==> src/rtl/sample_frame_packer.sv <==
// sample_frame_packer: decimates the ADC word stream, frames captures on SR_OUT rising edges
// and streams header/data words through a small FIFO. Optional macro: PACKER_TEST_PATTERN_EN.
`default_nettype none

module sample_frame_packer #(
  parameter int CLK_PER_SAMPLE = 50,
  parameter int SAMPLE_PHASE   = 25,
  parameter int FRAME_LEN      = 64,
  parameter int FIFO_DEPTH     = 16,
  parameter int STUCK_LIMIT    = 200
) (
  input  logic        CLK,
  input  logic        RST,
  input  logic        ENABLE,
  input  logic [15:0] DATA_IN,
  input  logic        SR_OUT_IN,
  output logic [31:0] M_DATA,
  output logic        M_LAST,
  output logic        M_VALID,
  input  logic        M_READY,
  output logic [15:0] FRAME_CNT,
  output logic [15:0] OVERFLOW_CNT,
  output logic        SROUT_STUCK
);

  localparam int PH_W = $clog2(CLK_PER_SAMPLE);
  localparam int ST_W = $clog2(STUCK_LIMIT + 1);
  localparam int AW   = $clog2(FIFO_DEPTH);

  localparam logic [PH_W-1:0] PH_LAST   = PH_W'(CLK_PER_SAMPLE - 1);
  localparam logic [PH_W-1:0] PH_STROBE = PH_W'(SAMPLE_PHASE);
  localparam logic [ST_W-1:0] ST_MAX    = ST_W'(STUCK_LIMIT);
  localparam logic [15:0]     IDX_LAST  = 16'(FRAME_LEN - 1);

  typedef enum logic [1:0] {
    S_IDLE    = 2'd0,
    S_WAIT_SR = 2'd1,
    S_HEADER  = 2'd2,
    S_COLLECT = 2'd3
  } state_t;

  state_t            state_q, state_d;
  logic [PH_W-1:0]   phase_q, phase_d;
  logic              sr_prev_q;
  logic              cap_sr_q;
  logic [15:0]       cap_data_q;
  logic [ST_W-1:0]   stuck_cnt_q, stuck_cnt_d;
  logic              stuck_q, stuck_d;
  logic [15:0]       idx_q, idx_d;
  logic              first_q, first_d;
  logic [15:0]       frame_cnt_q, frame_cnt_d;
  logic [15:0]       ovf_q;
  logic [AW:0]       wr_q, rd_q;
  logic [32:0]       mem_q [FIFO_DEPTH];

  logic              strobe;
  logic              rise;
  logic              push;
  logic              data_push;
  logic [32:0]       push_word;
  logic              w_sr;
  logic [15:0]       w_sample;
  logic              w_last;
  logic              empty;
  logic              full;
  logic              pop;
  logic              push_ok;
  logic              drop;
  logic [32:0]       head;

  assign strobe  = (phase_q == PH_STROBE);
  assign phase_d = (phase_q == PH_LAST) ? '0 : phase_q + PH_W'(1);
  assign rise    = strobe & SR_OUT_IN & ~sr_prev_q;

  always_comb begin
    stuck_cnt_d = stuck_cnt_q;
    if (strobe) begin
      if (!SR_OUT_IN) begin
        stuck_cnt_d = '0;
      end else if (stuck_cnt_q != ST_MAX) begin
        stuck_cnt_d = stuck_cnt_q + ST_W'(1);
      end
    end
    stuck_d = ENABLE & (stuck_q | (strobe & (stuck_cnt_d == ST_MAX)));
  end

  // Sample 0 comes from the capture registers; later words take the live strobe sample.
  assign w_sr   = first_q ? cap_sr_q : SR_OUT_IN;
  assign w_last = (idx_q == IDX_LAST);

`ifdef PACKER_TEST_PATTERN_EN
  logic [15:0] ramp_q, ramp_d;

  always_comb begin
    ramp_d = ramp_q;
    if (state_q == S_HEADER) begin
      ramp_d = '0;
    end else if (data_push) begin
      ramp_d = ramp_q + 16'd1;
    end
  end

  always_ff @(posedge CLK or negedge RST) begin
    if (!RST) begin
      ramp_q <= '0;
    end else begin
      ramp_q <= ramp_d;
    end
  end

  assign w_sample = ramp_q;
`else
  assign w_sample = first_q ? cap_data_q : DATA_IN;
`endif

  always_comb begin
    state_d     = state_q;
    idx_d       = idx_q;
    first_d     = first_q;
    frame_cnt_d = frame_cnt_q;
    push        = 1'b0;
    data_push   = 1'b0;
    push_word   = '0;
    case (state_q)
      S_IDLE: begin
        if (ENABLE) state_d = S_WAIT_SR;
      end
      S_WAIT_SR: begin
        if (!ENABLE) begin
          state_d = S_IDLE;
        end else if (rise && !stuck_q) begin
          state_d = S_HEADER;
        end
      end
      S_HEADER: begin
        push        = 1'b1;
        push_word   = {1'b0, 8'hAA, 8'h00, frame_cnt_q};
        frame_cnt_d = frame_cnt_q + 16'd1;
        idx_d       = '0;
        first_d     = 1'b1;
        state_d     = S_COLLECT;
      end
      S_COLLECT: begin
        if (first_q || strobe) begin
          push      = 1'b1;
          data_push = 1'b1;
          push_word = {w_last, 8'h5D, 7'b0, w_sr, w_sample};
          first_d   = 1'b0;
          idx_d     = idx_q + 16'd1;
          if (w_last) state_d = ENABLE ? S_WAIT_SR : S_IDLE;
        end
      end
      default: state_d = S_IDLE;
    endcase
  end

  // Extra pointer bit distinguishes full from empty; a pop frees the slot for a same-cycle push.
  assign empty   = (wr_q == rd_q);
  assign full    = (wr_q[AW] != rd_q[AW]) && (wr_q[AW-1:0] == rd_q[AW-1:0]);
  assign pop     = ~empty & M_READY;
  assign push_ok = push & (~full | pop);
  assign drop    = push & full & ~pop;

  always_ff @(posedge CLK) begin
    if (push_ok) mem_q[wr_q[AW-1:0]] <= push_word;
  end

  always_ff @(posedge CLK or negedge RST) begin
    if (!RST) begin
      state_q     <= S_IDLE;
      phase_q     <= '0;
      sr_prev_q   <= 1'b0;
      cap_sr_q    <= 1'b0;
      cap_data_q  <= '0;
      stuck_cnt_q <= '0;
      stuck_q     <= 1'b0;
      idx_q       <= '0;
      first_q     <= 1'b0;
      frame_cnt_q <= '0;
      ovf_q       <= '0;
      wr_q        <= '0;
      rd_q        <= '0;
    end else begin
      state_q     <= state_d;
      phase_q     <= phase_d;
      stuck_cnt_q <= stuck_cnt_d;
      stuck_q     <= stuck_d;
      idx_q       <= idx_d;
      first_q     <= first_d;
      frame_cnt_q <= frame_cnt_d;
      if (strobe) begin
        cap_data_q <= DATA_IN;
        cap_sr_q   <= SR_OUT_IN;
        sr_prev_q  <= SR_OUT_IN;
      end
      if (push_ok) wr_q <= wr_q + (AW+1)'(1);
      if (pop)     rd_q <= rd_q + (AW+1)'(1);
      if (drop && ovf_q != 16'hFFFF) ovf_q <= ovf_q + 16'd1;
    end
  end

  assign head         = mem_q[rd_q[AW-1:0]];
  assign M_VALID      = ~empty;
  assign M_LAST       = empty ? 1'b0 : head[32];
  assign M_DATA       = empty ? 32'h0 : head[31:0];
  assign FRAME_CNT    = frame_cnt_q;
  assign OVERFLOW_CNT = ovf_q;
  assign SROUT_STUCK  = stuck_q;

endmodule

`default_nettype wire

==> config.mk <==
export PLATFORM = asap7
export DESIGN_NAME = sample_frame_packer
export DESIGN_NICKNAME = d
export VERILOG_FILES = /design/src/rtl/sample_frame_packer.sv
export SDC_FILE = /design/constraint.sdc
export NUM_CORES = 1
export LEC_CHECK = 0
export BUFFER_PORTS_ARGS = -buffer_cell BUFx4_ASAP7_75t_R
export CORE_ASPECT_RATIO = 0.5
export CORE_MARGIN = 1.5
export CORE_UTILIZATION = 41
export CORNER = BC
export CTS_BUF_LIST = BUFx8_ASAP7_75t_R BUFx16f_ASAP7_75t_R
export DETAILED_ROUTE_END_ITERATION = 8
export GPL_TIMING_DRIVEN = 0
export SLEW_MARGIN = 20
export SYNTH_ARGS = -nofsm -noshare
export SYNTH_HDL_FRONTEND = slang
export SYNTH_SLANG_ARGS = --single-unit
==> constraint.sdc <==
# times in ps, capacitances in fF
create_clock -name CLK -period 325 [get_ports CLK]
set_clock_uncertainty 20 [all_clocks]
set_input_delay 16.25 -clock CLK [delete_from_list [all_inputs] [get_ports CLK]]
set_output_delay 16.25 -clock CLK [all_outputs]
set_load 1 [all_outputs]
==> reports/qor.txt <==
CLOCK NETWORK
----------------------------------------------------------------------------------------
Number of buffers created by CTS                                                      21
H-tree levels                                                                          1
CTS tree                                                                           built
Sinks on Clock Net                                                                   429
Root Buffer                                                                 BUFx8_ASAP7_75t_R
Clock transition at the registers of the reported paths                            19 ps
CTS Buffer Depth                                                                       3
Insertion delay to the later sink of the worst-skew pair                           72 ps

WORST HOLD PATH
----------------------------------------------------------------------------------------
Type of the tightest min-delay check                                        primary input to asynchronous set/reset pin

ROUTE
----------------------------------------------------------------------------------------
Average wire length per cell after detail routing                               3.105 um
Post-DR vias/cell                                                                  8.164
Number of remaining DRC errors                                                         0
Iteration-0 DRC count of the detailed router                                         549
Final ANT Viol Nets                                                                    0
TritonRoute pass-1 iters                                                               4
Routed wire length                                                              8.914 mm
Vias after detailed routing                                                        23440

STA
----------------------------------------------------------------------------------------
Post-route worst setup slack                                                   -9.444 ps
Measured slew at the worst slew-check pin                                       162.7 ps
Worst relative slew slack                                                         49.14%
Setup repair after global routing missed its margin                                 true
Slew Limit Fails                                                                       0
Final setup viols                                                                     24
Highest achievable clock rate                                                   2990 MHz
Hold Vio Cnt, Final                                                                    0
Setup total negative slack                                                     -114.3 ps
Portion of the clock cycle consumed by the worst path in the final layout         102.9%
Final Critical Period                                                           334.4 ps

GLOBAL ROUTING
----------------------------------------------------------------------------------------
GR Util M2                                                                        27.56%
Gr busiest metal                                                                      M2
GRT Total Usage                                                                   11.20%
M4 global-route usage                                                             3.557%
Maximum number of pins on one net before global-route repair                          69
Total gr overflow                                                                      0
Wire length of the first global-routing pass                                    12.66 mm
Via count of the first global-routing pass                                         19810
M3 track utilization from global routing                                          22.13%

FINISH
----------------------------------------------------------------------------------------
Number of non-filler instances in the completed layout                              2871
Share of final-layout standard cells stronger than drive strength 1               38.59%
Layout area overhead                                                              14.13%
Leading cell type in the layout, fill and taps excluded                     NAND2x1_ASAP7_75t_R
Number of nets in the layout                                                        2702
Cell area after layout                                                         347.8 um2
N_diodes                                                                               0
Top library cells by usage in the layout, fill and taps aside               411 x NAND2x1_ASAP7_75t_R, 336 x DFFHQNx1_ASAP7_75t_R, 317 x OA21x2_ASAP7_75t_R
Final core utilization                                                            47.79%

YOSYS
----------------------------------------------------------------------------------------
Cell type with the highest aggregate area in the netlist                    DFFHQNx1_ASAP7_75t_R
Area share of the largest cell type after synthesis                               32.15%
Largest cells by area after synthesis                                       DFFHQNx1_ASAP7_75t_R 32%, NAND2x1_ASAP7_75t_R 12%, DFFASRHQNx1_ASAP7_75t_R 12%
YS warnings                                                                            1
Mapped Cells                                                                        2344
Number of different library cells in the post-synthesis netlist                       41
Avg Cell Area, Syn                                                            0.1300 um2
#FFs+latches synth                                                                   429
Cell Area, Synth                                                               304.7 um2
Proportion of synthesized chip area in sequential cells                           43.72%

POWER
----------------------------------------------------------------------------------------
Leakage                                                                         242.4 nW
Power density relative to cell area                                         18450 mW/mm2
Largest voltage drop on the vdd net                                             8.047 mV

CRITICAL PATH
----------------------------------------------------------------------------------------
Launching element type of the critical path                                    flip-flop
Number of buffers and inverters on the critical path                                   5
CP Data Arrival Time                                                              298 ps
Critical-path cell with the highest stage delay                             DFFASRHQNx1_ASAP7_75t_R
Logic depth of the worst register-to-register path                                     9
Gate family responsible for the most delay along the worst path             buffers and inverters
Beginning of the worst register-to-register path                            phase_q[0]$_DFF_PN0_
Crit Path Max Fanout                                                                   8
Critical path data required time                                                  289 ps
Capturing element type of the critical path                                 primary output
Crit-path cells                                                             BUFx6f -> BUFx12f -> BUFx12f -> NAND2x1 -> OA211x2 -> OR3x1 -> AND3x1 -> OA21x2 -> BUFx3 -> BUFx6f
Highest cell delay on the worst timing path                                        43 ps
Critical setup path kind                                                    flip-flop to primary output
Worst-case register-to-register setup slack                                         8 ps
R2r endpoint                                                                mem_q[9][30]$_DFFE_PP_

PLACE
----------------------------------------------------------------------------------------
Minimum setup slack after placement                                             10.47 ps
Instance count after placement with tap cells included                              2698
Buffers added on ports                                                                80
Placed standard-cell area                                                      322.3 um2
Dpl hpwl                                                                        6.196 mm
Placer's final routability congestion estimate                                    0.6052

FLOORPLANNING
----------------------------------------------------------------------------------------
Area inside the core boundary                                                  727.7 um2
Initial core utilization                                                          41.88%
IO Count                                                                              88
Floorplan die area                                                             925.7 um2
Die X-Extent                                                                    41.55 um
Number of core rows                                                                   70
DIE HEIGHT                                                                      22.28 um

STATUS
----------------------------------------------------------------------------------------
Result of the run                                                           finished, violations left
Failing checks                                                              negative setup slack

RUN
----------------------------------------------------------------------------------------
Max-cap violation count                                                                0

per-stage QoR:
stage,power [mW],hold WS [ps]
6_report,6.416,1.902
3_3_place_gp,4.525,13.19
3_5_place_dp,4.525,13.67
4_1_cts,6.295,0.03339
5_1_grt,6.518,0.3457
2_1_floorplan,3.731,-20.65
synthesized netlist by cell type, drive strengths merged:
cell type and n:
AO21 143, AND4 12, XNOR2 38, OA31 1, AO31 1, AND5 5, OA211 173, BUF 206
INV 238, NAND2 421, NAND3 2, TIELO 1, OA21 317, DFFHQN 336, AO22 2, AND3 66
AO32 18, DFFASRHQN 93, AND2 17, OR5 15, OR2 5, OR3 107, NOR3 2, TIEHI 1
OR4 24, OAI21 15, OA22 2, NOR2 64, AOI21 11, XOR2 7, OAI22 1
sequential cells by signal (all words and copies together), names as in the netlist:
name and cells:
mem_q 336, FRAME_CNT 16, OVERFLOW_CNT 16, cap_data_q 16, idx_q 16, stuck_cnt_q 8
phase_q 6, rd_q 5, wr_q 5, state_q 2, SROUT_STUCK 1, cap_sr_q 1
first_q 1
power by group:
group	internal (mW)	switching (mW)	leakage [nW]
sequential	1.87	0.0152	64.7
clock	0.631	0.733	7.78
combinational	1.64	1.52	170
total	4.15	2.27	242
worst max path at each step:
stage | cells after the start | slack [ps] | end | from
floorplan | 9 | 46 | mem_q[12][12]$_DFFE_PP_ | phase_q[0]$_DFF_PN0_
global placement | 9 | 11 | mem_q[9][11]$_DFFE_PP_ | phase_q[0]$_DFF_PN0_
detailed placement | 9 | 10 | mem_q[9][11]$_DFFE_PP_ | phase_q[0]$_DFF_PN0_
CTS | 10 | -5 | M_DATA[29] | rd_q[0]$_DFFE_PN0P_
global route | 10 | -13 | M_DATA[28] | rd_q[0]$_DFFE_PN0P_
finish | 10 | -9 | M_DATA[31] | rd_q[0]$_DFFE_PN0P_
what timing repair did:
| action | in CTS | in global routing |
|---|---|---|
| endpoints found under the hold margin | 213 | 0 |
| gates cloned | 4 | 1 |
| pin swaps | 66 | 31 |
| hold buffers | 116 | 0 |
| setup endpoints to repair | 26 | 33 |
| setup buffers | 10 | 5 |
worst min-delay path: cells and delay by family:
family	cells	cell delay [ps]
buf+inv	7	96
metal layers:
layer / wire (um) / vias to the layer above
M7: 0 / -
M6: 8 / 0
M5: 152 / 4
M4: 995 / 162
M3: 4153 / 1534
M2: 3605 / 13360
M1: - / 8374
kinds of logic after synthesis:
family | after synthesis | share of synthesized area (%)
compound gates | 684 | 23.42
simple gates | 740 | 21.83
other cells | 2 | 0.02871
xor+xnor | 45 | 2.383
buf+inv | 444 | 8.617
flops | 429 | 43.72
cell type report:
cell class                      instances  area [um2]
Fill cell                            3709       379.9
Multi-Input combinational cell       1469       145.7
Sequential cell                       429       133.2
Timing Repair Buffer                  216       20.78
Buffer                                206       19.79
Inverter                              238       10.51
Clock buffer                           24       6.969
Tap cell                              176       5.132
Tie cell                              100       4.374
Clock inverter                         13       1.283
No activity file was read; power rests on OpenSTA's default activity.
